This run uses the IHP SG13G2 PDK with a modified .lib file. The gates' delay, capacitance and power values were changed, so the results differ from those of the original IHP SG13G2. The other PDK files (.lef, .gds, wire RC) are unchanged.

$ cat config.mk
export PLATFORM = ihp-sg13g2
export DESIGN_NAME = ltc2333_conv_sequencer_flat
export DESIGN_NICKNAME = d
export VERILOG_FILES = /design/src/rtl/ltc2333_conv_sequencer_if.sv /design/src/rtl/ltc2333_conv_sequencer.sv /design/src/flat_wrapper.sv
export SDC_FILE = /design/constraint.sdc
export NUM_CORES = 1
export LEC_CHECK = 0
export ABC_CLOCK_PERIOD_IN_PS = 1300
export BUFFER_PORTS_ARGS = -buffer_cell sg13g2_buf_2
export CORE_ASPECT_RATIO = 1.75
export CORE_MARGIN = 24
export CORE_UTILIZATION = 40
export CTS_CLUSTER_DIAMETER = 60
export DETAILED_ROUTE_END_ITERATION = 10
export GPL_TIMING_DRIVEN = 0
export LIB_FILES = /design/modified/sg13g2_stdcell_typ_1p20V_25C.lib
export PLACE_DENSITY = 0.63
export SYNTH_ARGS = -nofsm -noshare
export SYNTH_HDL_FRONTEND = slang
export SYNTH_SLANG_ARGS = --single-unit
$ cat constraint.sdc
create_clock -name clk -period 1.3 [get_ports clk]
set_input_delay 0.26 -clock clk [delete_from_list [all_inputs] [get_ports clk]]
set_output_delay 0.26 -clock clk [all_outputs]
set_load 0.05 [all_outputs]
$ cat src/rtl/ltc2333_conv_sequencer_if.sv
// LTC2333 conversion/readback pin bundle.
// master: cnv, scki, sdi out, busy in; slave: mirror.
interface ltc2333_conv_sequencer_if;
  logic cnv;
  logic scki;
  logic sdi;
  logic busy;

  modport master (
    output cnv,
    output scki,
    output sdi,
    input  busy
  );

  modport slave (
    input  cnv,
    input  scki,
    input  sdi,
    output busy
  );
endinterface

$ cat src/rtl/ltc2333_conv_sequencer.sv
// LTC2333 conversion sequencer: CNV, BUSY wait, SCKI frame, SDI word.
// Ports: clk, reset (async, high), enable, period, n_slot,
// slot_chan, slot_span, adc (cnv/scki/sdi/busy), slot_idx,
// frame_done, overrun, busy_tmo, running.
module ltc2333_conv_sequencer #(
  parameter int CLK_DIV    = 2,
  parameter int CNV_HIGH   = 4,
  parameter int BUSY_TMO   = 512,
  parameter int SCK_CYCLES = 12,
  parameter int N_SLOT     = 8
) (
  input  logic                clk,
  input  logic                reset,
  input  logic                enable,
  input  logic [15:0]         period,
  input  logic [2:0]          n_slot,
  input  logic [N_SLOT*3-1:0] slot_chan,
  input  logic [N_SLOT*3-1:0] slot_span,
  ltc2333_conv_sequencer_if.master adc,
  output logic [2:0]          slot_idx,
  output logic                frame_done,
  output logic                overrun,
  output logic                busy_tmo,
  output logic                running
);

  localparam int TMAX =
    (BUSY_TMO > CNV_HIGH) ? BUSY_TMO : CNV_HIGH;
  localparam int TW = $clog2(TMAX + 1);
  localparam int DW =
    (CLK_DIV > 1) ? $clog2(CLK_DIV) : 1;
  localparam int BW = $clog2(SCK_CYCLES + 1);

  localparam logic [TW-1:0] CNV_LAST = TW'(CNV_HIGH - 1);
  localparam logic [TW-1:0] TMO_LAST = TW'(BUSY_TMO - 1);
  localparam logic [TW-1:0] MIN_WAIT = TW'(2);
  localparam logic [DW-1:0] DIV_LAST = DW'(CLK_DIV - 1);
  localparam logic [BW-1:0] SCK_LAST = BW'(SCK_CYCLES - 1);

  typedef enum logic [2:0] {
    S_IDLE,
    S_CNV_HI,
    S_WAIT_BSY,
    S_SHIFT,
    S_GAP
  } state_t;

  state_t        state, state_d;
  logic [15:0]   cnt, cnt_d;
  logic [TW-1:0] tcnt, tcnt_d;
  logic [DW-1:0] dcnt, dcnt_d;
  logic [BW-1:0] bcnt, bcnt_d;
  logic          sck_q, sck_d;
  logic          cnv_q, cnv_d;
  logic [7:0]    sreg, sreg_d;
  logic [2:0]    ptr, ptr_d;
  logic [2:0]    slot_d;
  logic          fdone_d;
  logic          ovr_d;
  logic          tmo_d;
  logic          bs1, bs2;
  logic          start;
  logic          bsy_done;
  logic [2:0]    nxt;
  logic [7:0]    nxt_word;
  logic [15:0]   per_ld;

  // A pointer left beyond a shrunken list wraps at its next advance.
  assign nxt = (ptr >= n_slot) ? 3'd0 : ptr + 3'd1;

  assign nxt_word = {1'b1,
                     slot_chan[nxt*3 +: 3],
                     slot_span[nxt*3 +: 3],
                     1'b0};

  assign per_ld = (period == 16'd0) ? 16'd0
                                    : period - 16'd1;

  assign bsy_done = (tcnt >= MIN_WAIT) && !bs2;

  assign adc.cnv  = cnv_q;
  assign adc.scki = sck_q;
  assign adc.sdi  = sreg[7];
  assign running  = (state != S_IDLE);

  always_ff @(posedge clk or posedge reset) begin
    if (reset) begin
      bs1 <= 1'b0;
      bs2 <= 1'b0;
    end else begin
      bs1 <= adc.busy;
      bs2 <= bs1;
    end
  end

  always_ff @(posedge clk or posedge reset) begin
    if (reset) begin
      state      <= S_IDLE;
      cnt        <= '0;
      tcnt       <= '0;
      dcnt       <= '0;
      bcnt       <= '0;
      sck_q      <= 1'b0;
      cnv_q      <= 1'b0;
      sreg       <= '0;
      ptr        <= '0;
      slot_idx   <= '0;
      frame_done <= 1'b0;
      overrun    <= 1'b0;
      busy_tmo   <= 1'b0;
    end else begin
      state      <= state_d;
      cnt        <= cnt_d;
      tcnt       <= tcnt_d;
      dcnt       <= dcnt_d;
      bcnt       <= bcnt_d;
      sck_q      <= sck_d;
      cnv_q      <= cnv_d;
      sreg       <= sreg_d;
      ptr        <= ptr_d;
      slot_idx   <= slot_d;
      frame_done <= fdone_d;
      overrun    <= ovr_d;
      busy_tmo   <= tmo_d;
    end
  end

  always_comb begin
    state_d = state;
    cnt_d   = (cnt != 16'd0) ? cnt - 16'd1 : cnt;
    tcnt_d  = tcnt + 1'b1;
    dcnt_d  = dcnt;
    bcnt_d  = bcnt;
    sck_d   = sck_q;
    cnv_d   = cnv_q;
    sreg_d  = sreg;
    ptr_d   = ptr;
    slot_d  = slot_idx;
    fdone_d = 1'b0;
    ovr_d   = overrun;
    tmo_d   = busy_tmo;
    start   = 1'b0;

    unique case (state)
      S_IDLE: begin
        if (enable) start = 1'b1;
      end
      S_CNV_HI: begin
        if (tcnt == CNV_LAST) begin
          state_d = S_WAIT_BSY;
          cnv_d   = 1'b0;
          tcnt_d  = '0;
        end
      end
      S_WAIT_BSY: begin
        if (bsy_done || tcnt == TMO_LAST) begin
          if (!bsy_done) tmo_d = 1'b1;
          state_d = S_SHIFT;
          sreg_d  = nxt_word;
          sck_d   = 1'b0;
          dcnt_d  = '0;
          bcnt_d  = '0;
        end
      end
      S_SHIFT: begin
        if (dcnt == DIV_LAST) begin
          dcnt_d = '0;
          sck_d  = !sck_q;
          // Falling SCKI edge: next SDI bit or end of frame.
          if (sck_q) begin
            if (bcnt == SCK_LAST) begin
              state_d = S_GAP;
              sck_d   = 1'b0;
              sreg_d  = '0;
              fdone_d = 1'b1;
              ptr_d   = nxt;
            end else begin
              bcnt_d = bcnt + 1'b1;
              sreg_d = {sreg[6:0], 1'b0};
            end
          end
        end else begin
          dcnt_d = dcnt + 1'b1;
        end
      end
      S_GAP: begin
        if (cnt == 16'd0) begin
          if (enable) start   = 1'b1;
          else        state_d = S_IDLE;
        end
      end
      default: state_d = S_IDLE;
    endcase

    if (start) begin
      state_d = S_CNV_HI;
      cnt_d   = per_ld;
      cnv_d   = 1'b1;
      tcnt_d  = '0;
      slot_d  = ptr;
    end

    // Sample period expired while a frame was still in flight.
    if (cnt == 16'd0 &&
        (state == S_CNV_HI ||
         state == S_WAIT_BSY ||
         state == S_SHIFT))
      ovr_d = 1'b1;

    if (!enable) begin
      ovr_d = 1'b0;
      tmo_d = 1'b0;
    end
  end

endmodule

$ cat src/flat_wrapper.sv
// flat-port wrapper written by rule: the top's interface ports become plain ports
module ltc2333_conv_sequencer_flat 
#(
  parameter int CLK_DIV    = 2,
  parameter int CNV_HIGH   = 4,
  parameter int BUSY_TMO   = 512,
  parameter int SCK_CYCLES = 12,
  parameter int N_SLOT     = 8
)
  (clk, reset, enable, period, n_slot, slot_chan, slot_span, slot_idx, frame_done, overrun, busy_tmo, running, adc_cnv, adc_scki, adc_sdi, adc_busy);
  ltc2333_conv_sequencer_if adc_i ();
  input  logic clk;
  input  logic reset;
  input  logic enable;
  input  logic [15:0] period;
  input  logic [2:0] n_slot;
  input  logic [N_SLOT*3-1:0] slot_chan;
  input  logic [N_SLOT*3-1:0] slot_span;
  output logic [2:0] slot_idx;
  output logic frame_done;
  output logic overrun;
  output logic busy_tmo;
  output logic running;
  output wire logic [$bits(adc_i.cnv)-1:0] adc_cnv;
  output wire logic [$bits(adc_i.scki)-1:0] adc_scki;
  output wire logic [$bits(adc_i.sdi)-1:0] adc_sdi;
  input wire logic [$bits(adc_i.busy)-1:0] adc_busy;
  assign adc_cnv = adc_i.cnv;
  assign adc_scki = adc_i.scki;
  assign adc_sdi = adc_i.sdi;
  assign adc_i.busy = adc_busy;
  ltc2333_conv_sequencer #(.CLK_DIV(CLK_DIV), .CNV_HIGH(CNV_HIGH), .BUSY_TMO(BUSY_TMO), .SCK_CYCLES(SCK_CYCLES), .N_SLOT(N_SLOT)) u_core (.clk(clk), .reset(reset), .enable(enable), .period(period), .n_slot(n_slot), .slot_chan(slot_chan), .slot_span(slot_span), .adc(adc_i), .slot_idx(slot_idx), .frame_done(frame_done), .overrun(overrun), .busy_tmo(busy_tmo), .running(running));
endmodule
$ cat ihp-sg13g2_excerpts/config.mk
# Some lines of ihp-sg13g2/config.mk
# A value set with ?= is a default, which the design's own settings replace.
export DONT_USE_CELLS += \
sg13g2_lgcp_1 \
sg13g2_sighold \
sg13g2_slgcp_1 \
sg13g2_dfrbp_2
export CORE_MARGIN ?= 17.5
export PLACE_DENSITY ?= 0.65
export MIN_ROUTING_LAYER    ?= Metal2
export MAX_ROUTING_LAYER    ?= Metal5
$ cat ihp-sg13g2_excerpts/tech.lef
# Some lines of ihp-sg13g2/lef/sg13g2_tech.lef
LAYER Metal2
  TYPE ROUTING ;
  DIRECTION VERTICAL ;
  PITCH 0.48 ;
  WIDTH 0.20 ;
END Metal2
LAYER Metal3
  TYPE ROUTING ;
  DIRECTION HORIZONTAL ;
  PITCH 0.42 ;
  WIDTH 0.20 ;
END Metal3
LAYER Metal4
  TYPE ROUTING ;
  DIRECTION VERTICAL ;
  PITCH 0.48 ;
  WIDTH 0.20 ;
END Metal4
LAYER Metal5
  TYPE ROUTING ;
  DIRECTION HORIZONTAL ;
  PITCH 0.42 ;
  WIDTH 0.20 ;
END Metal5
# Some lines of ihp-sg13g2/lef/sg13g2_stdcell.lef
SITE CoreSite
  CLASS CORE ;
  SIZE 0.48 BY 3.78 ;
END CoreSite
$ cat ihp-sg13g2_excerpts/setRC.tcl
# Some lines of ihp-sg13g2/setRC.tcl
# Resistance in kohm and capacitance in pF, per um of wire. Final timing uses extracted values instead.
set_layer_rc -layer Metal2 -resistance 2.53519E-03 -capacitance 1.69121E-04
set_layer_rc -layer Metal3 -resistance 1.54329E-03 -capacitance 1.82832E-04
set_layer_rc -layer Metal4 -resistance 6.31424E-04 -capacitance 1.66454E-04
set_layer_rc -layer Metal5 -resistance 6.84051E-04 -capacitance 8.57431E-05
set_wire_rc -signal -resistance 2.07259E-03 -capacitance 1.73072E-04
set_wire_rc -clock -resistance 2.48603E-03 -capacitance 1.44812E-04
$ cat ihp-sg13g2_excerpts/modified/cells.lib
/* modified .lib: these are not the original PDK's values */
/* An excerpt, not the whole library; the values are the modified ones that the flow read. It holds,
   for a selection of cell families, the type with the most total area after synthesis (run 1). Some
   cells of the worst setup path after layout (run 1) are included. Some of that path's arcs have
   their delay table, with only the index points near the path's slews and loads. Of an arc's
   conditions, only those that set its delay on the path are kept. The other tables are samples, cut
   to their first index points. Everything else is left out. */
/* /design/modified/sg13g2_stdcell_typ_1p20V_25C.lib (modified) */
library (sg13g2_stdcell_typ_1p20V_25C) {
  delay_model : table_lookup;
  capacitive_load_unit (1,pf);
  leakage_power_unit : "1pW";
  time_unit : "1ns";
  voltage_unit : "1V";
  nom_voltage : 1.2;
  power_lut_template (POWER_7x7ds1) {
    variable_1 : input_transition_time;
    variable_2 : total_output_net_capacitance;
  }
  lu_table_template (TIMING_DELAY_7x7ds1) {
    variable_1 : input_net_transition;
    variable_2 : total_output_net_capacitance;
  }
  power_lut_template (passive_POWER_7x1ds1) {
    variable_1 : input_transition_time;
  }
  cell (sg13g2_a21oi_1) {
    area : 9.072;
    cell_leakage_power : 163.702;
    pin (Y) {
      direction : "output";
      function : "!((A1*A2)+B1)";
    }
    pin (A1) {
      direction : "input";
      capacitance : 0.00256183;
    }
    pin (A2) {
      direction : "input";
      capacitance : 0.00259207;
    }
    pin (B1) {
      direction : "input";
      capacitance : 0.00244655;
    }
  }
  cell (sg13g2_a221oi_1) {
    area : 14.5152;
    pin (Y) {
      direction : "output";
      function : "!((A1*A2)+(B1*B2)+C1)";
      timing () {
        related_pin : "B2";
        timing_sense : negative_unate;
        timing_type : combinational;
        when : "(A1 * !A2 * B1 * !C1)";
        cell_rise (TIMING_DELAY_7x7ds1) {
          index_1 ("0.0186, 0.0966, 0.174");
          index_2 ("0.001, 0.0234");
          values ( \
            "0.128803, 0.36828", \
            "0.16352, 0.405108", \
            "0.188987, 0.437209" \
          );
        }
      }
    }
    pin (A1) {
      direction : "input";
      capacitance : 0.00252157;
    }
    pin (A2) {
      direction : "input";
      capacitance : 0.0025521;
    }
    pin (B1) {
      direction : "input";
      capacitance : 0.00248585;
    }
    pin (B2) {
      direction : "input";
      capacitance : 0.0025675;
    }
    pin (C1) {
      direction : "input";
      capacitance : 0.00242752;
    }
  }
  cell (sg13g2_and2_1) {
    area : 9.072;
    cell_leakage_power : 119.721;
    pin (X) {
      direction : "output";
      function : "(A*B)";
      timing () {
        related_pin : "A";
        timing_sense : positive_unate;
        timing_type : combinational;
        cell_rise (TIMING_DELAY_7x7ds1) {
          index_1 ("0.0186, 0.0966, 0.174");
          index_2 ("0.001, 0.0234, 0.039");
          values ( \
            "0.0437563, 0.0891541, 0.117998", \
            "0.0650016, 0.111042, 0.139836", \
            "0.0789433, 0.125529, 0.154472" \
          );
        }
      }
    }
    pin (A) {
      direction : "input";
      capacitance : 0.00244086;
    }
    pin (B) {
      direction : "input";
      capacitance : 0.00243468;
    }
  }
  cell (sg13g2_buf_8) {
    area : 23.5872;
    cell_leakage_power : 547.225;
    pin (X) {
      direction : "output";
      function : "A";
      timing () {
        related_pin : "A";
        timing_sense : positive_unate;
        timing_type : combinational;
        cell_rise (TIMING_DELAY_7x7ds1) {
          index_1 ("0.0186, 0.0966");
          index_2 ("0.001, 0.1872");
          values ( \
            "0.0687206, 0.158315", \
            "0.115225, 0.206265" \
          );
        }
      }
    }
    pin (A) {
      direction : "input";
      capacitance : 0.00813749;
    }
  }
  cell (sg13g2_dfrbpq_1) {
    area : 48.9888;
    cell_leakage_power : 403.308;
    pin (Q) {
      direction : "output";
      function : "IQ";
      timing () {
        related_pin : "CLK";
        timing_sense : non_unate;
        timing_type : rising_edge;
        cell_rise (TIMING_DELAY_7x7ds1) {
          index_1 ("0.0186, 0.0966");
          index_2 ("0.001, 0.0234");
          values ( \
            "0.110982, 0.157305", \
            "0.137657, 0.184388" \
          );
        }
      }
    }
    pin (CLK) {
      direction : "input";
      capacitance : 0.00235423;
      internal_power () {
        rise_power (passive_POWER_7x1ds1) {
          index_1 ("0.0186, 0.0966, 0.174");
          values ( \
            "0.0199947, 0.0192955, 0.0193433" \
          );
        }
      }
    }
    pin (D) {
      direction : "input";
      capacitance : 0.00120668;
    }
    pin (RESET_B) {
      direction : "input";
      capacitance : 0.00432366;
    }
    ff (IQ,IQN) {
      clear : "RESET_B'";
      clocked_on : "CLK";
      next_state : "D";
    }
  }
  cell (sg13g2_inv_1) {
    area : 5.4432;
    cell_leakage_power : 45.9923;
    pin (Y) {
      direction : "output";
      function : "!(A)";
      timing () {
        related_pin : "A";
        timing_sense : negative_unate;
        timing_type : combinational;
        cell_rise (TIMING_DELAY_7x7ds1) {
          index_1 ("0.0186, 0.0966");
          index_2 ("0.001, 0.0234");
          values ( \
            "0.0201534, 0.083199", \
            "0.0390367, 0.124831" \
          );
        }
      }
    }
    pin (A) {
      direction : "input";
      capacitance : 0.00260938;
    }
  }
  cell (sg13g2_mux2_1) {
    area : 18.144;
    cell_leakage_power : 268.51;
    pin (X) {
      direction : "output";
      function : "(!S*A0)+(S*A1)";
      timing () {
        related_pin : "S";
        timing_sense : negative_unate;
        timing_type : combinational;
        when : "(A0 * !A1)";
        cell_fall (TIMING_DELAY_7x7ds1) {
          index_1 ("0.0186, 0.0966, 0.174");
          index_2 ("0.001, 0.0234");
          values ( \
            "0.106727, 0.157607", \
            "0.132434, 0.183258", \
            "0.148815, 0.199548" \
          );
        }
      }
      internal_power () {
        related_pin : "S";
        rise_power (POWER_7x7ds1) {
          index_1 ("0.0186, 0.0966, 0.174");
          index_2 ("0.001, 0.0234");
          values ( \
            "0.017972, 0.0187256", \
            "0.0177912, 0.0185065", \
            "0.0177294, 0.0183046" \
          );
        }
      }
    }
    pin (A0) {
      direction : "input";
      capacitance : 0.00228005;
    }
    pin (A1) {
      direction : "input";
      capacitance : 0.00236538;
    }
    pin (S) {
      direction : "input";
      capacitance : 0.00414125;
    }
  }
  cell (sg13g2_nand2_1) {
    area : 7.2576;
    cell_leakage_power : 73.9335;
    pin (Y) {
      direction : "output";
      function : "!(A*B)";
    }
    pin (A) {
      direction : "input";
      capacitance : 0.00297251;
    }
    pin (B) {
      direction : "input";
      capacitance : 0.00306746;
    }
  }
  cell (sg13g2_nand3_1) {
    area : 9.072;
    pin (Y) {
      direction : "output";
      function : "!(A*B*C)";
      timing () {
        related_pin : "C";
        timing_sense : negative_unate;
        timing_type : combinational;
        cell_fall (TIMING_DELAY_7x7ds1) {
          index_1 ("0.0966, 0.174");
          index_2 ("0.001, 0.0234, 0.039");
          values ( \
            "0.0538804, 0.145446, 0.206174", \
            "0.0649279, 0.162619, 0.224147" \
          );
        }
      }
    }
    pin (A) {
      direction : "input";
      capacitance : 0.00296616;
    }
    pin (B) {
      direction : "input";
      capacitance : 0.00309977;
    }
    pin (C) {
      direction : "input";
      capacitance : 0.00306855;
    }
  }
  cell (sg13g2_nor2_1) {
    area : 7.2576;
    cell_leakage_power : 76.2896;
    pin (Y) {
      direction : "output";
      function : "!(A+B)";
    }
    pin (A) {
      direction : "input";
      capacitance : 0.00322312;
    }
    pin (B) {
      direction : "input";
      capacitance : 0.0030942;
    }
  }
  cell (sg13g2_nor2b_1) {
    area : 9.072;
    pin (Y) {
      direction : "output";
      function : "!(A+!B_N)";
      timing () {
        related_pin : "B_N";
        timing_sense : positive_unate;
        timing_type : combinational;
        cell_rise (TIMING_DELAY_7x7ds1) {
          index_1 ("0.0186, 0.0966");
          index_2 ("0.001, 0.0234");
          values ( \
            "0.0654204, 0.184911", \
            "0.0959404, 0.215656" \
          );
        }
      }
    }
    pin (A) {
      direction : "input";
      capacitance : 0.00309889;
    }
    pin (B_N) {
      direction : "input";
      capacitance : 0.00240189;
    }
  }
  cell (sg13g2_o21ai_1) {
    area : 9.072;
    cell_leakage_power : 144.37;
    pin (Y) {
      direction : "output";
      function : "!((A1+A2)*B1)";
      timing () {
        related_pin : "A1";
        timing_sense : negative_unate;
        timing_type : combinational;
        cell_rise (TIMING_DELAY_7x7ds1) {
          index_1 ("0.0186, 0.0966");
          index_2 ("0.001, 0.0234");
          values ( \
            "0.0701836, 0.234808", \
            "0.100116, 0.268834" \
          );
        }
      }
      internal_power () {
        related_pin : "B1";
        rise_power (POWER_7x7ds1) {
          index_1 ("0.0186, 0.0966");
          index_2 ("0.001, 0.0234");
          values ( \
            "0.00289992, 0.00377931", \
            "0.0026373, 0.00337515" \
          );
        }
      }
    }
    pin (A1) {
      direction : "input";
      capacitance : 0.0030344;
    }
    pin (A2) {
      direction : "input";
      capacitance : 0.00300654;
    }
    pin (B1) {
      direction : "input";
      capacitance : 0.00288867;
    }
  }
  cell (sg13g2_or3_1) {
    area : 12.7008;
    cell_leakage_power : 157.281;
    pin (X) {
      direction : "output";
      function : "(A+B+C)";
      timing () {
        related_pin : "A";
        timing_sense : positive_unate;
        timing_type : combinational;
        cell_rise (TIMING_DELAY_7x7ds1) {
          index_1 ("0.0186, 0.0966");
          index_2 ("0.001, 0.0234, 0.039");
          values ( \
            "0.0451895, 0.0925379, 0.123135", \
            "0.0738094, 0.121434, 0.152003" \
          );
        }
      }
    }
    pin (A) {
      direction : "input";
      capacitance : 0.00204944;
    }
    pin (B) {
      direction : "input";
      capacitance : 0.00199683;
    }
    pin (C) {
      direction : "input";
      capacitance : 0.00189843;
    }
  }
  cell (sg13g2_xnor2_1) {
    area : 14.5152;
    cell_leakage_power : 165.552;
    pin (Y) {
      direction : "output";
      function : "!(A^B)";
      timing () {
        related_pin : "A";
        timing_sense : non_unate;
        timing_type : combinational;
        cell_rise (TIMING_DELAY_7x7ds1) {
          index_1 ("0.0186, 0.0966");
          index_2 ("0.001, 0.0234");
          values ( \
            "0.041341, 0.141675", \
            "0.0622727, 0.166123" \
          );
        }
      }
    }
    pin (A) {
      direction : "input";
      capacitance : 0.00432878;
    }
    pin (B) {
      direction : "input";
      capacitance : 0.003918;
    }
  }
}
Results with the modified .lib:
# The excerpt's cells in the synthesized netlist (run 1)
# lib_cell n total_area_um2
set synth_cell_usage {}
lappend synth_cell_usage {dfrbpq_1 54 2645.4}
lappend synth_cell_usage {o21ai_1 44 399.2}
lappend synth_cell_usage {mux2_1 17 308.4}
lappend synth_cell_usage {nor2_1 40 290.3}
lappend synth_cell_usage {nand2_1 39 283.0}
lappend synth_cell_usage {a21oi_1 26 235.9}
lappend synth_cell_usage {xnor2_1 16 232.2}
lappend synth_cell_usage {nand3_1 20 181.4}
lappend synth_cell_usage {buf_8 7 165.1}
lappend synth_cell_usage {nor2b_1 15 136.1}
lappend synth_cell_usage {and2_1 13 117.9}
lappend synth_cell_usage {or3_1 8 101.6}
lappend synth_cell_usage {inv_1 18 98.0}
lappend synth_cell_usage {a221oi_1 6 87.1}
lappend synth_cell_usage {{other types (22)} 147 1661.8}
lappend synth_cell_usage {{all cells} 470 6943.6}

# Cell delays on the worst setup path of the routed design (run 1)
# With extracted wires. A load is pins plus wire; the timer also models wire resistance, so a delay can differ from the table's value at that load.
dict set report layout_path_start {
  path_kind {input port to flip-flop}
  port_arrival_ns 0.2600
}
# lib_cell arc edges input_wire_delay_ns input_slew_ns fanout output_load_pF cell_delay_ns
set layout_path_arcs {}
lappend layout_path_arcs {buf_2 A->X rise->rise 0.0000 0.0001 5 0.0236 0.1004}
lappend layout_path_arcs {nor2b_1 B_N->Y rise->rise 0.0003 0.0703 4 0.0189 0.1812}
lappend layout_path_arcs {nand2_1 A->Y rise->fall 0.0003 0.1546 1 0.0033 0.0492}
lappend layout_path_arcs {a221oi_1 B2->Y fall->rise 0.0000 0.0352 1 0.0066 0.1959}
lappend layout_path_arcs {buf_2 A->X rise->rise 0.0001 0.1771 2 0.0231 0.1886}
lappend layout_path_arcs {buf_8 A->X rise->rise 0.0006 0.0750 2 0.0218 0.1124}
lappend layout_path_arcs {buf_16 A->X rise->rise 0.0003 0.0326 3 0.0224 0.0823}
lappend layout_path_arcs {mux2_1 S->X rise->fall 0.0002 0.0248 1 0.0044 0.1164}
lappend layout_path_arcs {o21ai_1 A1->Y fall->rise 0.0000 0.0293 1 0.0064 0.1140}
lappend layout_path_arcs {nand3_1 C->Y rise->fall 0.0001 0.1047 1 0.0024 0.0609}
dict set report layout_capture {
  t_arrival_ns 1.4633
  required_ns 1.4379
  setup_slack_ns -0.0254
}

Results with the modified .lib:
==> out/metrics.yaml, run 1 <==
worst_setup_path:
  crit_path_max_fanout: 5
  worst_setup_path_start_kind: "input port"
  critical_path_class: "in -> reg"
  worst_path_arrival_time_ns: 1.46
  critical_path_required_ns: 1.44
  critical_path.endpoint_type: "flop"
route:
  drt_first_pass_iters: 4
  route.detailed.drc: 0
  routed-via-count: 3870
  detail_route.wl_per_cell_um: 27.26
  avgViaCountPerCell: 6.303
  drt-total-wl_mm: 16.74
  initialDrtViolationCount: 294
  drt.antenna.violating_nets: 0
floorplan:
  die_area_sq_um: 32810
  floorplan.initialDensity: 0.4108
  tapcell_cnt: 0
  placeable_core_region_sq_um: 16900
  rows: 45
  io-pin-count: 81
  chipWidth_um: 147.6
  die_y_um: 222.3
logic_synthesis:
  synth-compound-area-share: 0.1259
  synthMostInstantiatedCell: "dfrbpq_1"
  synth_comb_area_leader: "simple AND/OR/NAND/NOR gates"
  synthesis.yosys.warnings: 1
  postSynthRegisterBits: 54
  seq_area_frac_synth: 0.3810
  synth_cell_type_count: 36
  postSynthNetCount: 541
  synth_simple_gate_area_frac: 0.3269
  post_synthesis_mean_instance_area_sq_um: 14.77
  synth_xor_area_frac: 0.05226
  yosys-mux-area-fraction: 0.04442
  dominantRegCellSynth: "dfrbpq_1"
  netlist_instances: 470
  yosys-top-cells-count: "54 x dfrbpq_1, 44 x o21ai_1, 40 x nor2_1"
  synth_top_area_share: 0.3810
  syn_area_sq_um: 6944
  synth.top_cells.by_area: "dfrbpq_1 38%, o21ai_1 5.7%, mux2_1 4.4%, nor2_1 4.2%, nand2_1 4.1%"
  yosysTopAreaCell: "dfrbpq_1"
power:
  switchingPower_mw: 1.808
  power.switching_fraction: 0.1868
  p_clk_frac: 0.099
  share_seq_of_total_power: 0.584
  leakagePower_nw: 662.2
  combinationalPowerShare: 0.316
  cellPowerDensity_nw_per_um2: 1096
  max-vdd-ir-drop_mv: 13.62
  cell_internal_pwr_mw: 7.872
sta:
  drv_fanout: 0
  worst-slew-pin-transition_ns: 0.3786
  slew_violations: 0
  timing.fmax_ghz: 0.7545
  clock-skew-final_ns: 0.004156
  postLayoutSetupSlackWorst_ns: -0.02541
  setup-violations-final: 10
  layout_worst_path_cycle_share: 1.020
  hold_violations: 0
  grt_setup_unrepaired: "true"
  timing.final.crit_period_ns: 1.325
  holdWs_ns: 0.1301
  fin_setup_tns_ns: -0.1066
  timing.slew.headroom: 0.8490
place:
  detailedPlace.worstSlack_ns: -0.4227
  buffer_ports.inserted: 77
  dpl.hpwl_mm: 13.17
  gpl.final_weighted_congestion: 0.5294
  placement.cell_area_sq_um: 7847
final_layout:
  postLayoutCellArea_sq_um: 8834
  diodes: 0
  design.final.nets: 685
  flow.area_growth_from_synthesis_pct: 27.23
  utilization: 0.5227
  drive_gt1_frac: 0.2818
hold_path:
  hold_path_class: "in -> reg"
cts:
  htree_num_levels: 3
  insertion_delay_ns: 0.22
  ctsHoldBuffers: 0
  cts_inserted_buffers: 9
  cts-root-to-sink-buffers: 2
  clock_sink_count: 54
  ctsRootBufferMaster: "buf_8"
  cts.reportedPaths.clkPinSlew_ns: 0.04
  tritoncts: "built"
global_route:
  grt_first_pass_wirelength_mm: 24.78
  pin_count_of_the_biggest_net_entering_global_routing: 9
  globalRouteTotalUtil: 0.06810
  grt_antenna_before_repair: 0
  globalRoute.totalOverflow: 0
  via_count_of_the_first_global_routing_pass: 3703
status:
  failed_checks: "negative setup slack"
  run_status: "finished, violations left"
flow_run:
  maxCapViolations: 0
final cells by class:
type,instances,area (sq um)
fillers,965,8067
multi-input cells,366,3932
flip-flops and latches,54,2662
repair buffers,141,1504
plain buffers,24,406.4
clock buffers,11,230.4
inverters,18,99.79
per-stage QoR:
step | power (mW) | cells
floorplan | 7.594 | 470
global placement | 8.077 | 547
detailed placement | 8.178 | 573
CTS | 9.389 | 603
global route | 10.03 | 614
finish | 9.681 | 614
routing by layer:
layer,global-route usage,up-vias,wire (um)
Metal2,0.1894,1716,9371
Metal4,0.01159,2,1248
Metal3,0.08572,167,6118
Metal5,0,-,1
Metal1,-,1985,-
final timing paths:
| path | start | to | slack (ns) | depth (start not counted) |
|---|---|---|---|---|
| setup / recovery | n_slot[0] | u_core.sreg[3] | -0.03 | 10 |
| min in group asynchronous | reset | u_core.state[1] | 0.64 | 4 |
| setup reg to reg | u_core.tcnt[8] | u_core.sreg[4] | -0.02 | 10 |
| max in group asynchronous | reset | u_core.slot_idx[1] | 0.26 | 5 |
| hold reg to reg | u_core.bs1 | u_core.bs2 | 0.14 | 0 |
| hold / removal | adc_busy | u_core.bs1 | 0.13 | 1 |
registers in the layout, summed over array words and instances (netlist names), 3 cells and up:
| register | flops |
|---|---|
| u_core.sreg | 7 |
| u_core.tcnt | 10 |
| u_core.slot_idx | 3 |
| u_core.ptr | 3 |
| u_core.state | 3 |
| u_core.cnt | 16 |
| u_core.bcnt | 4 |
critical path, cell delays in order:
cell and delay [ns]:
buf_2 0.10, nor2b_1 0.18, nand2_1 0.05, a221oi_1 0.20, buf_2 0.19, buf_8 0.11
buf_16 0.08, mux2_1 0.12, o21ai_1 0.11, nand3_1 0.06
power groups by stage:
stage | sequential (mW) | clock, mW | combinational (mW)
4_1_cts | 5.66 | 0.984 | 2.75
3_3_place_gp | 5.68 | 0 | 2.40
2_1_floorplan | 5.75 | 0 | 1.84
5_1_grt | 5.70 | 1.04 | 3.30
3_5_place_dp | 5.68 | 0 | 2.50
6_report | 5.66 | 0.961 | 3.06
cells by family (layout without fill, tap and decap cells):
logic type | count (synthesis) | in the layout
AOI/OAI and AO/OA | 88 | 88
xor gates and xnor gates | 25 | 25
buffers and inverters | 50 | 194
DFF | 54 | 54
muxes | 17 | 17
and+or+nand+nor | 236 | 236
cells in the final DEF, fill, tap and decap left out, types with 2 or more instances in the layout:
cell type	count
a21o_1	4
a21oi_1	20
a21oi_2	10
a221oi_1	6
a22oi_1	4
and2_1	13
and3_1	4
and4_1	5
buf_1	53
buf_16	8
buf_2	89
buf_4	3
buf_8	23
dfrbpq_1	45
dfrbpq_2	9
inv_1	17
mux2_1	17
nand2_1	38
nand2_2	2
nand2b_1	14
nand3_1	20
nand3b_1	10
nand4_1	5
nor2_1	36
nor2_2	5
nor2b_1	14
nor2b_2	3
nor3_1	20
nor3_2	14
nor4_1	14
nor4_2	5
o21ai_1	44
or2_1	3
or3_1	8
or4_1	2
xnor2_1	16
xor2_1	9
timing repair:
item                                    CTS  global route
pin swaps                                20            22
setup buffers                            27            14
resized for setup                        54            28
endpoints found under the setup margin   47            37
No activity file was read; power rests on OpenSTA's default activity.
==> run 2, diff against run 1 <==
- ABC_AREA: not set -> 1
Results with the modified .lib:
==> out/metrics.yaml, run 2 <==
worst_setup_path:
  crit_path_max_fanout: 3  # -2
  crit_path_top_delay_cell: "dfrbpq_2"
  worst_path_arrival_time_ns: 1.51  # +0.05 ns
  crit_path_cell_trace: "nor2_2, nand4_1, inv_2, nand4_1, nor2b_2, nand4_1, nor2b_2, buf_1, buf_1, buf_1, nand2_1, nor2_1, xnor2_1, nand2_2, nand2_2, nand2_2, inv_2"
  worst_setup_path_start_kind: "flop"
  critical_path_class: "reg -> reg"
  crit_path_max_incr_delay_ns: 0.14  # -0.06 ns
  critical_path_required_ns: 1.44  # about the same
  critical_path.endpoint_type: "flop"
  crit_buf_inv: 5  # +1
  category_of_cells_accounting_for_the_largest_share_of_critical_path_delay: "simple AND/OR/NAND/NOR gates"
logic_synthesis:
  synth_simple_gate_area_frac: 0.3784  # +0.05147
  synth.top_cells.by_area: "dfrbpq_1 39%, nand2_1 17%, nand3_1 7.6%, inv_1 7.3%, xnor2_1 4.7%"
  synth_top_area_share: 0.3885  # +0.007504
  seq_area_frac_synth: 0.3885  # +0.007504
  synth_xor_area_frac: 0.04903  # -0.003234
  synthesis.yosys.warnings: 1  # unchanged
  yosysTopAreaCell: "dfrbpq_1"
  yosys-mux-area-fraction: 0.002665  # -0.04176
  post_synthesis_mean_instance_area_sq_um: 12.54  # -15%
  synth_cell_type_count: 27  # -25%
  synthMostInstantiatedCell: "nand2_1"
  syn_area_sq_um: 6809  # -1.9%
  dominantRegCellSynth: "dfrbpq_1"
  postSynthNetCount: 614  # +13%
  postSynthRegisterBits: 54  # unchanged
  synth-compound-area-share: 0.04823  # -0.07770
  netlist_instances: 543  # +16%
  yosys-top-cells-count: "160 x nand2_1, 91 x inv_1, 57 x nand3_1"
  synth_comb_area_leader: "simple AND/OR/NAND/NOR gates"
floorplan:
  chipWidth_um: 146.6  # -0.65%
  die_area_sq_um: 32350  # -1.4%
  rows: 45  # unchanged
  floorplan.initialDensity: 0.4068  # -0.004013
  die_y_um: 220.6  # -0.76%
  io-pin-count: 81  # unchanged
  tapcell_cnt: 0  # unchanged
  placeable_core_region_sq_um: 16740  # -0.97%
final_layout:
  postLayoutCellArea_sq_um: 8686  # -1.7%
  flow.area_growth_from_synthesis_pct: 27.55
  diodes: 0  # unchanged
  utilization: 0.5189  # -0.003789
  drive_gt1_frac: 0.2934  # +0.01159
  mostFrequentLayoutCell: "nand2_1"
  max_reg_flops: 16  # unchanged
  design.final.nets: 763  # +11%
  stdcell_count: 692  # +13%
  mostFrequentLayoutCells: "129 x nand2_1, 86 x buf_2, 82 x inv_1"
  top_register: "u_core.cnt"
  reg.largest.list: "u_core.cnt x16, u_core.tcnt x10, u_core.sreg x7"
place:
  gpl.final_weighted_congestion: 0.5599  # +5.8%
  dpl.hpwl_mm: 12.16  # -7.7%
  dp_cells: 648  # +13%
  buffer_ports.inserted: 80  # +3.9%
  placement.cell_area_sq_um: 7735  # -1.4%
global_route:
  via_count_of_the_first_global_routing_pass: 3671  # -0.86%
  globalRouteTotalUtil: 0.06452  # -0.003582
  globalRoute.totalOverflow: 0  # unchanged
  pin_count_of_the_biggest_net_entering_global_routing: 9  # unchanged
  grt_antenna_before_repair: 0  # unchanged
  grt_first_pass_wirelength_mm: 23.46  # -5.3%
sta:
  timing.fmax_ghz: 0.7326  # -2.9%
  slew_violations: 0  # unchanged
  postLayoutSetupSlackWorst_ns: -0.06501  # -0.03960 ns
  fin_setup_tns_ns: -1.070  # -0.9637 ns
  holdWs_ns: 0.1314  # +0.001260 ns
  timing.final.crit_period_ns: 1.365  # +0.03960 ns
  clock-skew-final_ns: 0.005159  # +0.001003 ns
  timing.slew.headroom: 0.8795  # +0.03051
  worst-slew-pin-transition_ns: 0.3021  # -0.07650 ns
  grt_setup_unrepaired: "true"
  hold_violations: 0  # unchanged
  drv_fanout: 0  # unchanged
  setup-violations-final: 31  # +21
  layout_worst_path_cycle_share: 1.050  # +0.03047
route:
  drt-total-wl_mm: 15.02  # -10%
  route.detailed.drc: 0  # unchanged
  drt.antenna.violating_nets: 0  # unchanged
  avgViaCountPerCell: 5.422  # -14%
  drt_first_pass_iters: 4  # unchanged
  routed-via-count: 3752  # -3.0%
  initialDrtViolationCount: 247  # -16%
  detail_route.wl_per_cell_um: 21.71  # -20%
cts:
  htree_num_levels: 3  # unchanged
  cts-root-to-sink-buffers: 2  # unchanged
  clock_sink_count: 54  # unchanged
  ctsRootBufferMaster: "buf_8"
  cts_inserted_buffers: 9  # unchanged
  tritoncts: "built"
  insertion_delay_ns: 0.22  # about the same
  cts.reportedPaths.clkPinSlew_ns: 0.04  # about the same
status:
  failed_checks: "negative setup slack"
  run_status: "finished, violations left"
flow_run:
  maxCapViolations: 0  # unchanged
hold_path:
  hold_path_class: "in -> reg"
power:
  leakagePower_nw: 645.2  # -2.6%
  max-vdd-ir-drop_mv: 25.04  # +84%
  cellPowerDensity_nw_per_um2: 1119  # +2.1%
[run 2: changes by cell type after synthesis, moves of 12 or more]
| cell | previous run | this run |
|---|---|---|
| nand2_1 | 39 | 160 |
| nor3_1 | 24 | 2 |
| nor2b_1 | 15 | 0 |
| nand3_1 | 20 | 57 |
| nor4_1 | 17 | 1 |
| nand2_2 | 1 | 14 |
| a21oi_1 | 26 | 7 |
| mux2_1 | 17 | 1 |
| nand4_1 | 5 | 28 |
| inv_2 | 0 | 14 |
| inv_1 | 18 | 91 |
| and2_1 | 13 | 1 |
| o21ai_1 | 44 | 18 |
| nor2_1 | 40 | 13 |
[run 2: repair_timing]
| action | in CTS | in global routing |
|---|---|---|
| resized for setup | 69 | 33 |
| pin swaps | 7 | 7 |
| setup buffers | 23 | 12 |
| hold buffers | 0 | 0 |
| cloned | 0 | 0 |
| endpoints found under the setup margin | 46 | 46 |
[run 2: cells by family (layout without fill, tap and decap cells)]
| family | Yosys count | after routing |
|---|---|---|
| and+or+nand+nor | 307 | 307 |
| AOI/OAI and AO/OA | 33 | 33 |
| buffers and inverters | 125 | 274 |
| muxes | 1 | 1 |
| DFF | 54 | 54 |
| xor gates and xnor gates | 23 | 23 |
[run 2: final cells by class]
class | instances | area (sq um)
Fill cell | 1013 | 8052
Inverter | 105 | 613.3
Timing Repair Buffer | 140 | 1471
Buffer | 18 | 323.0
Multi-Input combinational cell | 364 | 3395
Clock buffer | 11 | 230.4
Sequential cell | 54 | 2653
[run 2: metrics by stage]
stage	setup slack, ns	total power, mW
2_1_floorplan	-0.05583	7.740
3_3_place_gp	-0.2989	8.218
3_5_place_dp	-0.5101	8.305
4_1_cts	-0.1063	9.629
5_1_grt	-0.1754	10.11
6_report	-0.06501	9.720
[run 2: metal layers]
metal | share of wire | track usage | vias to the layer above | routed length (um)
Metal1 | - | - | 2032 | -
Metal2 | 0.55 | 0.1796 | 1610 | 8337
Metal3 | 0.37 | 0.08556 | 110 | 5627
Metal4 | 0.070 | 0.005130 | 0 | 1058
Metal5 | 0 | 0 | - | 0
[run 2: power breakdown]
group / total [mW] / internal [mW] / switching [mW]
Clock: 0.958 / 0.601 / 0.357
Combinational: 3.14 / 1.71 / 1.43
Sequential: 5.62 / 5.44 / 0.177
Total: 9.72 / 7.75 / 1.96
[run 2: worst paths after layout]
check | start | endpoint | slack, ns | cells after the start
setup reg to reg | u_core.cnt[1] | u_core.cnt[15] | -0.07 | 17
min in group asynchronous | reset | u_core.overrun | 0.61 | 4
hold reg to reg | u_core.bs1 | u_core.bs2 | 0.14 | 0
max in group asynchronous | reset | u_core.cnt[15] | 0.28 | 5
setup / recovery | u_core.cnt[1] | u_core.cnt[15] | -0.07 | 17
hold / removal | adc_busy | u_core.bs1 | 0.13 | 1
[run 2: worst reg2reg max path: cells and delay by family, from the launching register on]
| family | cells | stage delay, ns |
|---|---|---|
| AND/OR/NAND/NOR | 11 | 0.72 |
| buffers and inverters | 5 | 0.36 |
| flip-flops | 1 | 0.14 |
| XOR/XNOR | 1 | 0.08 |
==> run 3, diff against run 2 <==
- BUFFER_PORTS_ARGS: -buffer_cell sg13g2_buf_2 -> -buffer_cell sg13g2_buf_4
- GPL_TIMING_DRIVEN: 0 -> not set
- PLACE_DENSITY: 0.63 -> 0.67
Results with the modified .lib:
==> out/metrics.yaml, run 3 (same netlist as run 2, synthesis figures left out) <==
cts:
  cts_inserted_buffers: 9  # unchanged
  clock_sink_count: 54  # unchanged
  cts-root-to-sink-buffers: 2  # unchanged
  tritoncts: "built"
  ctsRootBufferMaster: "buf_8"
  cts.reportedPaths.clkPinSlew_ns: 0.04  # about the same
  htree_num_levels: 3  # unchanged
  ctsHoldBuffers: 0  # unchanged
  insertion_delay_ns: 0.22  # about the same
status:
  run_status: "finished, final reports clean"
worst_setup_path:
  crit_path_max_fanout: 8  # +5
  crit-reg2reg-launch: "u_core.cnt[1]"
  worst_setup_path_start_kind: "flop"
  worst_path_arrival_time_ns: 1.43  # -0.08 ns
  critical_path.endpoint_type: "flop"
  setup_crit_start: "u_core.cnt[1]"
  critical_path_required_ns: 1.44  # about the same
  critical_path_class: "reg -> reg"
final_layout:
  max_reg_flops: 16  # unchanged
  flow.area_growth_from_synthesis_pct: 28.30
  utilization: 0.5220  # +0.003035
  drive_gt1_frac: 0.2672  # -0.02620
  top_register: "u_core.cnt"
  nFillCells: 1004  # -0.89%
  reg.largest.list: "u_core.cnt x16, u_core.tcnt x10, u_core.sreg x7"
  mostFrequentLayoutCells: "137 x nand2_1, 87 x inv_1, 85 x buf_4"
  mostFrequentLayoutCell: "nand2_1"
  design.final.nets: 756  # -0.92%
  diodes: 0  # unchanged
route:
  routed-via-count: 3628  # -3.3%
  initialDrtViolationCount: 185  # -25%
  detail_route.wl_per_cell_um: 20.92  # -3.6%
  drt.antenna.violating_nets: 0  # unchanged
  avgViaCountPerCell: 5.296  # -2.3%
  route.detailed.drc: 0  # unchanged
  dr_wl_metal4_um: 588  # -44%
  wl_metal2_mm: 8.420  # +1.0%
  drt-total-wl_mm: 14.33  # -4.6%
  drt_first_pass_iters: 4  # unchanged
  wire_length_on_metal3_mm: 5.322  # -5.4%
sta:
  timing.slew.headroom: 0.9086  # +0.02906
  timing.final.crit_period_ns: 1.292  # -0.07322 ns
  clock-skew-final_ns: 0.005181  # +0.00002248 ns
  hold_violations: 0  # unchanged
  drv_fanout: 0  # unchanged
  layout_worst_path_cycle_share: 0.9937  # -0.05632
  setup-violations-final: 0  # -100%
  holdWs_ns: 0.1370  # +0.005611 ns
  grt_setup_unrepaired: "true"
  slew_violations: 0  # unchanged
  worst-slew-pin-transition_ns: 0.2293  # -0.07287 ns
  timing.fmax_ghz: 0.7741  # +5.7%
power:
  switchingPower_mw: 1.888  # -3.9%
  max-vdd-ir-drop_mv: 13.77  # -45%
  share_seq_of_total_power: 0.594  # +0.016
  combinationalPowerShare: 0.305  # -0.018
  power.switching_fraction: 0.1991  # -0.003060
  leakagePower_nw: 645.7  # about the same
  cellPowerDensity_nw_per_um2: 1086  # -3.0%
  p_clk_frac: 0.101  # +0.002
  cell_internal_pwr_mw: 7.597  # -2.0%
global_route:
  globalRouteTotalUtil: 0.06158  # -0.002940
  grt_first_pass_wirelength_mm: 22.68  # -3.3%
  globalRoute.totalOverflow: 0  # unchanged
  pin_count_of_the_biggest_net_entering_global_routing: 9  # unchanged
  grt_antenna_before_repair: 0  # unchanged
  via_count_of_the_first_global_routing_pass: 3598  # -2.0%
hold_path:
  worstHoldStart: "adc_busy"
  hold_path_class: "in -> reg"
floorplan:
  die_y_um: 220.6  # unchanged
  tapcell_cnt: 0  # unchanged
  rows: 45  # unchanged
  floorplan.initialDensity: 0.4068  # unchanged
  placeable_core_region_sq_um: 16740  # unchanged
  die_area_sq_um: 32350  # unchanged
  io-pin-count: 81  # unchanged
  chipWidth_um: 146.6  # unchanged
place:
  gpl.final_weighted_congestion: 0.5524  # -1.3%
  dpl.hpwl_mm: 12.08  # -0.66%
  buffer_ports.inserted: 80  # unchanged
flow_run:
  maxCapViolations: 0  # unchanged
-- run 3: final timing paths --
kind,depth (start not counted),slack (ns),end
worst min register to register,0,0.14,u_core.bs2
worst min-delay path,1,0.14,u_core.bs1
worst max-delay path,14,0.008,u_core.cnt[0]
worst max register to register,14,0.008,u_core.cnt[0]
min in group asynchronous,2,0.40,u_core.tcnt[4]
max in group asynchronous,4,0.52,u_core.bs2
-- run 3: metrics by stage --
step                setup WS (ns)    TNS, ns  total power [mW]  cell area, sq um  std cells
detailed placement       -0.01987   -0.09848             8.305              8268        666
floorplan                -0.05583    -0.5606             7.740              6828        543
global route             -0.07543     -1.731             9.883              8736        685
global placement         -0.03083   -0.09473             8.244              8268        666
finish                   0.008207          0             9.486              8736        685
CTS                     -0.003208  -0.006252             9.278              8522        678
-- run 3: layer usage --
metal | track usage | up-vias | part of all wire
Metal3 | 0.08436 | 87 | 0.37
Metal5 | 0 | - | 0
Metal1 | - | 2010 | -
Metal2 | 0.1719 | 1531 | 0.59
Metal4 | 0.0008551 | 0 | 0.041
-- run 3: cell type report --
cell class / count / area [sq um] / share of cell area
sequential: 54 / 2649 / 0.3032
multi-input combinational: 364 / 3358 / 0.3844
timing repair buffer: 151 / 1894 / 0.2168
inverter: 105 / 604.2 / 0.06916
clock buffer: 11 / 230.4 / 0.02638
-- run 3: repair_timing --
item                                    in CTS  in global routing
setup buffers                                1                  7
pin swaps                                    0                  2
endpoints found under the setup margin      16                 44
resized for setup                            5                 39
-- run 3: critical path, cell delays in order (launching register included) --
cell      delay (ns)
dfrbpq_2        0.14
nor2_2          0.06
nand4_1         0.10
inv_2           0.04
nand4_1         0.09
nor2b_2         0.07
nand4_1         0.10
nor2b_2         0.08
nand4_1         0.11
buf_1           0.14
inv_2           0.04
nand2_2         0.07
buf_8           0.13
nand2_2         0.03
inv_2           0.02
-- run 3: power groups by stage --
stage	clock network [mW]	registers, mW	logic [mW]
finish	0.958	5.64	2.89
global route	1.04	5.68	3.16
CTS	0.988	5.63	2.66
detailed placement	0	5.67	2.64
global placement	0	5.66	2.58
floorplan	0	5.76	1.98
